`config.mk`:
```
export PLATFORM = asap7
export DESIGN_NAME = perif_bus_arbiter
export DESIGN_NICKNAME = d
export VERILOG_FILES = /design/src/rtl/perif_bus_arbiter.sv
export SDC_FILE = /design/constraint.sdc
export NUM_CORES = 1
export LEC_CHECK = 0
export ABC_AREA = 1
export BUFFER_PORTS_ARGS = -buffer_cell BUFx2_ASAP7_75t_R
export CORE_AREA = 1 1 11.9 12.1
export CORNER = BC
export CTS_CLUSTER_SIZE = 25
export DETAILED_ROUTE_END_ITERATION = 7
export DIE_AREA = 0 0 12.9 13.1
export PLACE_DENSITY = 0.78
export SYNTH_ARGS = -nofsm -noshare
export SYNTH_HDL_FRONTEND = slang
export SYNTH_SLANG_ARGS = --single-unit
```
`constraint.sdc`:
```
# times in ps, capacitances in fF
create_clock -name clk -period 165 [get_ports clk]
set_input_delay 0 -clock clk [delete_from_list [all_inputs] [get_ports clk]]
set_output_delay 0 -clock clk [all_outputs]
set_load 0.5 [all_outputs]
```
`src/rtl/perif_bus_arbiter.sv`:
```
// Round-robin arbiter for two masters sharing the peripheral register bus.
// Each access runs SETUP -> STROBE -> DONE, with ack and read data returned to the winner.
module perif_bus_arbiter #(
  parameter int ADW  = 2,
  parameter int NDEV = 4,
  parameter int DW   = 16
) (
  input  logic               clk,
  input  logic               reset,
  input  logic               m0_req,
  input  logic               m0_we,
  input  logic [ADW-1:0]     m0_dev,
  input  logic [1:0]         m0_reg,
  input  logic [DW-1:0]      m0_wdata,
  output logic               m0_ack,
  output logic [DW-1:0]      m0_rdata,
  input  logic               m1_req,
  input  logic               m1_we,
  input  logic [ADW-1:0]     m1_dev,
  input  logic [1:0]         m1_reg,
  input  logic [DW-1:0]      m1_wdata,
  output logic               m1_ack,
  output logic [DW-1:0]      m1_rdata,
  output logic [NDEV-1:0]    dev_cs,
  output logic               dev_we,
  output logic [1:0]         dev_reg_sel,
  output logic [DW-1:0]      dev_wdata,
  input  logic [NDEV*DW-1:0] dev_rdata,
  output logic               busy
);

  typedef enum logic [1:0] {IDLE, SETUP, STROBE, DONE} state_t;

  state_t           state_reg, state_next;
  logic             last_grant_reg;
  logic             start_next;
  logic             pick_next;
  logic             cmd_we_reg;
  logic [ADW-1:0]   cmd_dev_reg;
  logic [1:0]       cmd_reg_reg;
  logic [DW-1:0]    cmd_wdata_reg;
  logic [DW-1:0]    m0_rdata_reg, m1_rdata_reg;
  logic             cs_active;
  logic [DW-1:0]    rd_slice;
  logic [DW-1:0]    slice_arr [2**ADW];

  // Every index the command register can hold maps to a slice; unpopulated ones read as zero.
  genvar gi;
  generate
    for (gi = 0; gi < 2**ADW; gi++) begin : g_slice
      if (gi < NDEV) begin : g_dev
        assign slice_arr[gi] = dev_rdata[gi*DW +: DW];
      end else begin : g_none
        assign slice_arr[gi] = '0;
      end
    end
  endgenerate

  assign rd_slice = slice_arr[cmd_dev_reg];

  // State register plus the command and read-data registers it owns.
  always_ff @(posedge clk) begin
    if (reset) begin
      state_reg      <= IDLE;
      last_grant_reg <= 1'b1;
      cmd_we_reg     <= 1'b0;
      cmd_dev_reg    <= '0;
      cmd_reg_reg    <= '0;
      cmd_wdata_reg  <= '0;
      m0_rdata_reg   <= '0;
      m1_rdata_reg   <= '0;
    end else begin
      state_reg <= state_next;
      if (start_next) begin
        last_grant_reg <= pick_next;
        cmd_we_reg     <= pick_next ? m1_we    : m0_we;
        cmd_dev_reg    <= pick_next ? m1_dev   : m0_dev;
        cmd_reg_reg    <= pick_next ? m1_reg   : m0_reg;
        cmd_wdata_reg  <= pick_next ? m1_wdata : m0_wdata;
      end
      if (state_reg == STROBE && !cmd_we_reg) begin
        if (last_grant_reg)
          m1_rdata_reg <= rd_slice;
        else
          m0_rdata_reg <= rd_slice;
      end
    end
  end

  // Grant goes to the only requester, or to the one not served last time.
  always_comb begin
    state_next = state_reg;
    start_next = 1'b0;
    pick_next  = last_grant_reg;
    case (state_reg)
      IDLE: begin
        if (m0_req || m1_req) begin
          start_next = 1'b1;
          state_next = SETUP;
          pick_next  = (m0_req && m1_req) ? ~last_grant_reg : m1_req;
        end
      end
      SETUP:   state_next = STROBE;
      STROBE:  state_next = DONE;
      DONE:    state_next = IDLE;
      default: state_next = IDLE;
    endcase
  end

  always_comb begin
    cs_active = (state_reg == SETUP) || (state_reg == STROBE);
    dev_we    = (state_reg == STROBE) && cmd_we_reg;
    m0_ack    = (state_reg == DONE) && !last_grant_reg;
    m1_ack    = (state_reg == DONE) && last_grant_reg;
    busy      = (state_reg != IDLE);
  end

  generate
    for (gi = 0; gi < NDEV; gi++) begin : g_cs
      assign dev_cs[gi] = cs_active && (cmd_dev_reg == ADW'(gi));
    end
  endgenerate

  assign dev_reg_sel = cmd_reg_reg;
  assign dev_wdata   = cmd_wdata_reg;
  assign m0_rdata    = m0_rdata_reg;
  assign m1_rdata    = m1_rdata_reg;

endmodule
```
# Word level (Yosys, flattened, before mapping)
# Cells that the tools add are included.
dict set report classes {
  order_cmp 1
  n_eq_ne 7
  mux 14
  bitwise 2
  reduce_logical 18
}
# op count
set op_table {}
lappend op_table {{16-bit two-way mux} 3}
lappend op_table {{16-bit binary-select mux with 2-bit select} 1}
lappend op_table {{1-bit logical AND} 9}
lappend op_table {{2-bit == test (second input constant)} 4}
lappend op_table {{2-bit case mux with 4 select lines} 1}
lappend op_table {{1-bit two-way mux} 6}
lappend op_table {{2-bit two-way mux} 3}
lappend op_table {{2-bit by 1-bit == test with 1-bit output (second input constant)} 2}
lappend op_table {{2-bit zero test} 2}
lappend op_table {{2-bit AND reduction} 2}
lappend op_table {{3-bit greater-or-equal comparator (second input constant)} 1}
lappend op_table {{2-bit inverter with 3-bit output} 1}
lappend op_table {{1-bit zero test} 2}
lappend op_table {{1-bit logical OR} 2}
lappend op_table {{2-bit != test (second input constant)} 1}
lappend op_table {{2-bit nonzero test} 1}
lappend op_table {{1-bit inverter} 1}
dict set report word_totals {
  ff_bits 56
  in_bits 110
  out_inout_bits 58
}

# Longest topological paths before layout
# Gate-level depths: netlist (run 1).
dict set report depth {
  depth_word 5
  ltp_mapped 9
}

# Worst setup path before layout (run 1)
# OpenSTA, ideal clock, no wires.
dict set report synth_path {
  path_type {register to register}
  start {reg cmd_dev_reg[0]}
  end {reg m1_rdata_reg[0] (netlist: m1_rdata[0])}
  t_arrival_ps 148.2
  required_ps 149.7
  setup_slack_ps 1.5
  stages_incl_launch_ff 7
  n_path_buf 2
  period_less_slack_ps 163.5
  cell_sequence {DFFHQNx1 -> BUFx6f -> NAND2x2 -> BUFx3 -> OAI22x1 -> NOR3x1 -> NOR2x1}
}
dict set report synth_between {
  elab_chain_cells 4
}
# item line_no
set synth_lines {}
lappend synth_lines {{from (decl)} 39} ;# logic [ADW-1:0] cmd_dev_reg;
lappend synth_lines {{from (signal assigned)} 77} ;# cmd_dev_reg <= pick_next ? m1_dev : m0_dev;
lappend synth_lines {{2-bit inverter with 3-bit output (implied by the code)} 59} ;# assign rd_slice = slice_arr[cmd_dev_reg];
lappend synth_lines {{16-bit binary-select mux with 2-bit select} 59}
lappend synth_lines {{16-bit two-way mux (implied by the code) (2 in series)} 59}
lappend synth_lines {{to (signal assigned)} 83} ;# m1_rdata_reg <= rd_slice;
lappend synth_lines {{to (decl)} 42} ;# logic [DW-1:0] m0_rdata_reg, m1_rdata_reg;
# No other way between the ends. The select of a mux whose other input is x is not followed.
# A chain may end at the register's enable or synchronous reset.

# Worst setup path in the final report (run 1)
dict set report layout_path {
  start {reg state_reg[0]}
  end {reg cmd_wdata_reg[5] (netlist: dev_wdata[5])}
}
dict set report layout_between {
  elab_chain_cells 3
  word_cells_on_any_way 4
  classes_between {mux: 3; reduce/logical: 1}
}
# item line_no
set layout_lines {}
lappend layout_lines {{from (decl)} 34} ;# state_t state_reg, state_next;
lappend layout_lines {{from (signal assigned)} 73} ;# state_reg <= state_next;
lappend layout_lines {{2-bit zero test (*)} 95} ;# case (state_reg)
lappend layout_lines {{1-bit two-way mux} 95}
lappend layout_lines {{16-bit two-way mux} 79} ;# cmd_wdata_reg <= pick_next ? m1_wdata : m0_wdata;
lappend layout_lines {{to (signal assigned)} 79}
lappend layout_lines {{to (decl)} 41} ;# logic [DW-1:0] cmd_wdata_reg;
# Every way passes the cells marked *; elsewhere a longest branch is shown, timed or not.

==> results of run 1 <==
[stage by stage]
stage	TNS (ps)	hold WS [ps]	worst slack (ps)
after global routing	-190.3	0.2799	-8.902
after global placement	-55.73	17.00	-3.834
final	-16.78	1.281	-4.046
after detailed placement	-88.31	17.57	-5.582
after floorplan	0	2.889	1.495
after CTS	-0.5042	-31.30	-0.5042
[what timing repair did]
action / CTS / global route
hold buffers: 145 / 109
endpoints found under the hold margin: 55 / 52
pin swaps: 1 / 25
setup buffers: 6 / 16
endpoints found under the setup margin: 28 / 48
gates cloned: 0 / 0
resized for setup: 4 / 10
[worst min path at each step]
stage               cells past startpoint  slack [ps]          start              to
finish                                  6           1  dev_rdata[23]     m0_rdata[7]
global route                            6         0.3  dev_rdata[23]     m0_rdata[7]
CTS                                     3         -31    m0_wdata[5]    dev_wdata[5]
detailed placement                      3          18    m1_wdata[8]    dev_wdata[8]
global placement                        3          17    m1_wdata[9]    dev_wdata[9]
floorplan                               2           3      m0_dev[0]  cmd_dev_reg[0]
[metal layers]
metal,wire (um),vias up
M6,0,0
M1,-,2311
M2,561,3032
M7,0,-
M3,968,479
M4,237,99
M5,85,0
[power by group]
part / total [mW] / internal [mW] / switching, mW
Clock: 0.283 / 0.122 / 0.160
Sequential: 0.633 / 0.597 / 0.0354
Combinational: 1.01 / 0.498 / 0.509
[cell usage in the layout, fill, tap and decap left out, drive strengths merged]
cell      n
DFFHQN   56
INV     114
AND4      1
NOR2     42
AO21     37
NOR3     15
AND2      1
XNOR2     1
AND3      6
OAI21    18
AOI22     1
OR4       1
OA211     1
NAND2    37
OAI22    26
AOI21    62
BUF     486
[layout make-up]
class                      count  share of cell area, %
multi-input combinational    249                  31.29
inverter                     114                  5.707
clock buffer                   7                 0.9003
timing repair buffer         479                  41.51
sequential                    56                  18.02
tap                           80                  2.572
[worst max-delay path, delay by kind of cell, from the launching register on]
family,cells,cell delay (ps)
buf+inv,3,46
compound gates,3,50
simple gates,1,7
flops,1,50
[kinds of logic after synthesis]
kind of cell              Yosys count
buffers and inverters             144
and+or+nand+nor                   103
xor gates and xnor gates            1
DFF                                56
AOI/OAI and AO/OA                 145
==> flow_summary.ini, run 1 <==
[routing]
viasPerCell = 6.011
wl_per_cell_um = 1.881
wl_um = 1853
drc = 0
vias = 5921
drtPass1Iterations = 4
drt_iter0_drc = 65
antenna_left = 0

[run_status]
violations = setup timing
outcome = finished, violations left

[worst_setup_path]
startpoint = state_reg[0]
worstSetupStartpointType = flop
critPathMostFrequentCell = BUFx6f
end_kind = flop
worstSetupPathType = reg -> reg
crit_fanout = 21
r2r_start = state_reg[0]
arrival_ps = 206
crit_chain = BUFx6f > NAND2x2 > INVx3 > OAI21x1 > BUFx6f > AO21x1 > AOI21x1
r2r_end = dev_wdata[5]
worstPathRequired_ps = 202
cp-endpoint = dev_wdata[5]
worst-r2r-setup-slack_ps = -4
slowest_stage = DFFHQNx2
cp_slowest_stage_delay_ps = 50
ff2ff_path_depth = 7

[synth]
synth_top_cell_area_share_pct = 30.74
synthCells = 449
synth_area_um2 = 53.12
post-synth-top-count-cell = INVx1
synth_nets = 559
yosysSeqAreaShare_pct = 30.74
synth_area_leader_cell = DFFHQNx1
synth_compound_area_share_pct = 31.29
synth_area_leaders = DFFHQNx1 31%, AOI21x1 14%, INVx1 8.8%
synthAdderAreaFrac_pct = 0
ys_seq_elements = 56
ys_warn_count = 1
async_flop_share_pct = 0
syn_area_per_cell_um2 = 0.1183
synth_comb_area_leader = compound AO/OA/AOI/OAI gates
synthSimpleGateAreaFrac_pct = 21.71
synth_xor_area_share_pct = 0.3019
synthTopCellsByCount = 107 x INVx1, 62 x AOI21x1, 56 x DFFHQNx1
synth_cell_types = 26
synthFlopType = DFFHQNx1

[timing]
fin_crit_sh_pct = 102.5
finalWorstSetupSlack_ps = -4.046
finalHoldViolCount = 0
finalCriticalPeriod_ps = 169.0
finClkSkew_ps = 4.011
drv_slew = 0
slew_headroom_pct = 77.45
finalSetupViolations = 20
worst_pin_slew_ps = 72.16
fmax_mhz = 5916
rsz0062_at_grt = yes

[flow_run]
drv_cap = 0

[place]
gp_congestion = 0.5398
port_buffers = 167
place_area_um2 = 68.51
hpwl_um = 1023
dp.cells = 702

[global_route]
grtUsagem4_pct = 5.094
grt_pass1_wl_um = 2419
m2_usage_pct = 21.83
grt.busiest_layer = M3
grt.overflow.total = 0
first_global_vias = 5130
grt.total_usage_pct = 11.15
grt_max_degree = 39
gr-usage-m3_pct = 24.45

[floorplanning]
die_area_um2 = 169.0
rows = 40
core_um2 = 117.2
start_util_pct = 45.31
fp.dieW_um = 12.90
die_y_um = 13.10
ios = 168

[final_layout]
fin_util_pct = 77.36
syn_to_final_growth_pct = 70.74
seq_area_um2 = 16.34
design_area_um2 = 90.69
diodes = 0
n_fill_cell = 466
layout.cells.non_filler = 985
drive_gt1_share_pct = 57.79
fin_nets = 1015
multiInputGateArea_um2 = 28.37

[cts]
path_clk_slew_ps = 22
htreeDepth = 2
ctsLongestPathBuffers = 2
cts.sinks = 56
clock_latency_ps = 45
numCtsBuffers = 5
cts_tree = built
cts_root_buf = BUFx4

[power_and_ir_drop]
p_leak_nw = 55.16
peakVddDrop_mv = 9.784
power_density_mw_per_mm2 = 21200
totalPowerFinal_mw = 1.922

[min_path]
hold_class = in -> reg
Power figures use the tool's default switching activity.
==> inputs of run 2 (changes only) <==
--- a/config.mk
+++ b/config.mk
@@ -7,6 +7,7 @@
 export LEC_CHECK = 0
 export ABC_AREA = 1
 export BUFFER_PORTS_ARGS = -buffer_cell BUFx2_ASAP7_75t_R
+export CAP_MARGIN = 20
 export CORE_AREA = 1 1 11.9 12.1
 export CORNER = BC
 export CTS_CLUSTER_SIZE = 25
@@ -16,3 +17,4 @@
 export SYNTH_ARGS = -nofsm -noshare
 export SYNTH_HDL_FRONTEND = slang
 export SYNTH_SLANG_ARGS = --single-unit
+export TNS_END_PERCENT = 30
==> flow_summary.ini, run 2 (synthesized netlist as in run 1, its figures left out) <==
[global_route]
first_global_vias = 5125
grt.overflow.total = 0
grt_pass1_wl_um = 2413
grtUsagem4_pct = 5.188
grt_max_degree = 39
gr-usage-m3_pct = 24.43
grt.busiest_layer = M3
grt.total_usage_pct = 11.16
m2_usage_pct = 21.62

[routing]
drc = 0
drtPass1Iterations = 4
wl_um = 1868
wl_m2_um = 555
antenna_left = 0
wl_per_cell_um = 1.902
route.m3.wl_um = 1002
drt_iter0_drc = 78
viasPerCell = 5.985
vias = 5877
wl_m4_um = 225

[final_layout]
syn_to_final_growth_pct = 70.41
diodes = 0
drive_gt1_share_pct = 57.76
design_area_um2 = 90.51
final_cell_mix = 417 x BUFx2, 106 x INVx1, 62 x AOI21x1
n_fill_cell = 456
fin_nets = 1012
layout.cells.non_filler = 982
layout_commonest_cell = BUFx2

[floorplanning]
start_util_pct = 45.31
rows = 40
fp.dieW_um = 12.90
core_um2 = 117.2
die_y_um = 13.10
die_area_um2 = 169.0
ios = 168

[worst_setup_path]
worstPathRequired_ps = 204
crit_fanout = 16
r2r_end = m1_rdata[8]
worstSetupStartpointType = flop
worstSetupPathType = reg -> reg
arrival_ps = 206
slowest_stage = DFFHQNx2
end_kind = flop
worst-r2r-setup-slack_ps = -3
ff2ff_path_depth = 6
crit_chain = BUFx3 > INVx2 > OR4x1 > BUFx6f > AO21x1 > NOR2x1
cp_slowest_stage_delay_ps = 50
cp_num_buf_inv = 3
r2r_start = state_reg[0]
crit_family = flip-flops

[cts]
htreeDepth = 2
cts_root_buf = BUFx4
cts_tree = built
path_clk_slew_ps = 25
cts.sinks = 56
clock_latency_ps = 46
ctsLongestPathBuffers = 2
numCtsBuffers = 5

[min_path]
hold_class = in -> reg
hold_end = dev_wdata[10]
hold_start = m0_wdata[10]
whs_path_depth = 6

[power_and_ir_drop]
peakVddDrop_mv = 9.658
totalPowerFinal_mw = 1.928
power_density_mw_per_mm2 = 21310
p_leak_nw = 54.66

[place]
dp.cells = 702
port_buffers = 167
gp_congestion = 0.5398
place_area_um2 = 68.51
hpwl_um = 1023

[timing]
rsz0062_at_grt = yes
hold_ws_ps = 1.028
finalHoldViolCount = 0
finalWorstSetupSlack_ps = -2.742
drv_slew = 0
tns_ps = -18.23
finalSetupViolations = 17
slew_headroom_pct = 77.18
finClkSkew_ps = 5.091
finalCriticalPeriod_ps = 167.7
fin_crit_sh_pct = 101.7
fmax_mhz = 5962
worst_pin_slew_ps = 73.01

[run_status]
violations = setup timing
outcome = finished, violations left

[flow_run]
drv_cap = 0
[run 2: through the flow]
| stage | utilization, % | setup WS [ps] |
|---|---|---|
| CTS | 68.61 | -0.4958 |
| floorplan | - | 1.495 |
| global route | 77.21 | -8.239 |
| global placement | 58.45 | -3.834 |
| finish | 77.21 | -2.742 |
| detailed placement | 58.45 | -5.582 |
[run 2: repair_timing]
action                                  4_1_cts  5_1_grt
gates resized for setup                       4       11
setup buffers                                 4       15
endpoints found under the setup margin       28       48
pin swaps                                     2       33
endpoints found under the hold margin        55       52
hold buffers                                143      111
[run 2: how the worst max path moves through the flow]
stage / from / endpoint / slack [ps] / cells after the start
final: state_reg[0] / m1_rdata[8] / -3 / 6
after global routing: state_reg[0] / dev_wdata[13] / -8 / 9
after CTS: cmd_dev_reg[1] / dev_cs[2] / -0.5 / 6
after detailed placement: state_reg[0] / dev_reg_sel[0] / -6 / 7
after global placement: state_reg[0] / dev_reg_sel[0] / -4 / 7
after floorplan: cmd_dev_reg[0] / m1_rdata[0] / 1 / 6
[run 2: area by class of cell]
class / count / area, um^2 / area share, %
Sequential cell: 56 / 16.34 / 18.06
Clock buffer: 7 / 0.8165 / 0.9021
Multi-Input combinational cell: 249 / 28.43 / 31.41
Tap cell: 80 / 2.333 / 2.577
Timing Repair Buffer: 476 / 37.41 / 41.33
Inverter: 114 / 5.176 / 5.718
[run 2: layer usage]
layer  up-vias  part of all wire (%)
M1        2305                     -
M5           2                   4.4
M4          89                    12
M7           -                 0.054
M6           2                     0
M2        3023                    30
M3         456                    54
[run 2: power by group]
part / leakage, nW / total (mW) / switching [mW] / internal, mW
Clock: 0.652 / 0.281 / 0.159 / 0.122
Combinational: 44.9 / 1.01 / 0.512 / 0.503
Sequential: 9.13 / 0.633 / 0.0351 / 0.597
[run 2: worst reg2reg max path, delay by kind of cell (launching register included)]
family / cells / stage delay [ps]
DFF: 1 / 50
buffers and inverters: 3 / 45
and+or+nand+nor: 2 / 40
AOI/OAI and AO/OA: 1 / 28
==> inputs of run 3 (changes only) <==
--- a/config.mk
+++ b/config.mk
@@ -14,6 +14,8 @@
 export DETAILED_ROUTE_END_ITERATION = 7
 export DIE_AREA = 0 0 12.9 13.1
 export PLACE_DENSITY = 0.78
+export REMOVE_ABC_BUFFERS = 1
+export SKIP_CTS_REPAIR_TIMING = 1
 export SYNTH_ARGS = -nofsm -noshare
 export SYNTH_HDL_FRONTEND = slang
 export SYNTH_SLANG_ARGS = --single-unit
==> flow_summary.ini, run 3 (synthesized netlist as in run 1, its figures left out) <==
[power_and_ir_drop]
peakVddDrop_mv = 8.664
totalPowerFinal_mw = 1.802
power_density_mw_per_mm2 = 22160
p_leak_nw = 48.32

[routing]
highest_layer = M5
vias = 5099
wl_per_cell_um = 1.768
route.m3.wl_um = 745
viasPerCell = 5.895
drtPass1Iterations = 3
wl_m4_um = 215
drt_iter0_drc = 48
wl_um = 1529
drc = 0
wl_m2_um = 497
antenna_left = 0

[cts]
clock_latency_ps = 45
path_clk_slew_ps = 24
cts.sinks = 56
ctsLongestPathBuffers = 2
htreeDepth = 2
cts_root_buf = BUFx4
numCtsBuffers = 5
cts_tree = built

[floorplanning]
die_area_um2 = 169.0
core_um2 = 117.2
die_y_um = 13.10
ios = 168
start_util_pct = 45.31
fp.dieW_um = 12.90
rows = 40

[place]
hpwl_um = 1054
gp_congestion = 0.5462
port_buffers = 167
dp.cells = 699

[min_path]
hold_class = in -> reg

[timing]
fin_crit_sh_pct = 104.4
rsz0062_at_grt = yes
finalSetupViolations = 23
finalWorstSetupSlack_ps = -7.256
fmax_mhz = 5805
worst_pin_slew_ps = 78.84
tns_ps = -61.94
hold_ws_ps = -30.69
finalCriticalPeriod_ps = 172.3
finClkSkew_ps = 4.408
finalHoldViolCount = 53
slew_headroom_pct = 75.36
drv_slew = 0

[flow_run]
drv_cap = 0

[worst_setup_path]
cp_slowest_stage_delay_ps = 53
crit_family = buffers and inverters
end_kind = flop
crit_chain = BUFx3 > NAND2x2 > INVx3 > OAI21x1 > NAND2x2 > INVx4 > BUFx3 > NAND2x1 > AOI21x1
crit_fanout = 5
arrival_ps = 210
worstSetupPathType = reg -> reg
worstPathRequired_ps = 202
slowest_stage = DFFHQNx2
cp_num_buf_inv = 4
worstSetupStartpointType = flop

[run_status]
violations = hold timing, setup timing
outcome = finished, violations left

[final_layout]
n_fill_cell = 535
syn_to_final_growth_pct = 53.09
final_cell_mix = 307 x BUFx2, 107 x INVx1, 62 x AOI21x1
layout.cells.non_filler = 865
fin_nets = 894
layout_commonest_cell = BUFx2
diodes = 0
drive_gt1_share_pct = 51.21

[global_route]
first_global_vias = 4232
grt_pass1_wl_um = 1947
grt.total_usage_pct = 8.846
grt_max_degree = 39
grt.overflow.total = 0
run 3: cell count changes in the layout (fill, tap and decap cells not counted):
cell,delta
NAND2x2,-2
DFFHQNx1,-1
BUFx2,-110
BUFx12f,-2
DFFHQNx2,+1
BUFx3,-5
INVx1,+1
BUFx6f,-2
BUFx4f,+1
NAND2x1,+2
INVx3,+1
INVx2,-1
run 3: per-stage QoR:
stage	hold WS, ps	util (%)	setup slack, ps	cell area, um^2
6_report	-30.69	69.37	-7.256	81.31
5_1_grt	-30.88	69.37	-11.11	81.31
4_1_cts	-32.64	58.83	-15.11	68.96
3_5_place_dp	17.56	58.07	-3.172	68.07
3_3_place_gp	16.98	58.07	-0.06549	68.07
2_1_floorplan	-3.600	-	-67.39	49.81
run 3: routing by layer:
layer	up-vias	track usage, %
M1	2070	-
M2	2596	19.31
M3	358	16.87
M4	75	5.283
M5	0	2.037
M6	0	0
M7	-	0
run 3: path summary, 6_finish.rpt:
check	slack, ps	endpoint	cells after the start	start
worst max-delay path	-7	dev_wdata[15]	9	state_reg[0]
worst min-delay path	-31	dev_wdata[5]	3	m0_wdata[5]
worst max register to register	-7	dev_wdata[15]	9	state_reg[0]
worst min register to register	46	dev_wdata[12]	2	dev_wdata[12]
run 3: layout make-up:
| cell class | instances | area (um^2) | share of cell area (%) |
|---|---|---|---|
| multi-input combinational | 249 | 28.31 | 34.82 |
| timing repair buffer | 358 | 28.26 | 34.75 |
| sequential | 56 | 16.36 | 20.12 |
| inverter | 114 | 5.161 | 6.347 |
| tap | 80 | 2.333 | 2.869 |
| clock buffer | 7 | 0.8165 | 1.004 |
| clock inverter | 1 | 0.07290 | 0.08965 |
run 3: where the power goes:
part	switching, mW	internal (mW)
registers	0.0342	0.598
clock network	0.167	0.126
logic	0.467	0.410
run 3: worst reg2reg max path: stages, from the launching register on:
cell and delay (ps):
DFFHQNx2 53, BUFx3 20, NAND2x2 10, INVx3 8, OAI21x1 8, NAND2x2 13, INVx4 12, BUFx3 20
NAND2x1 11, AOI21x1 11
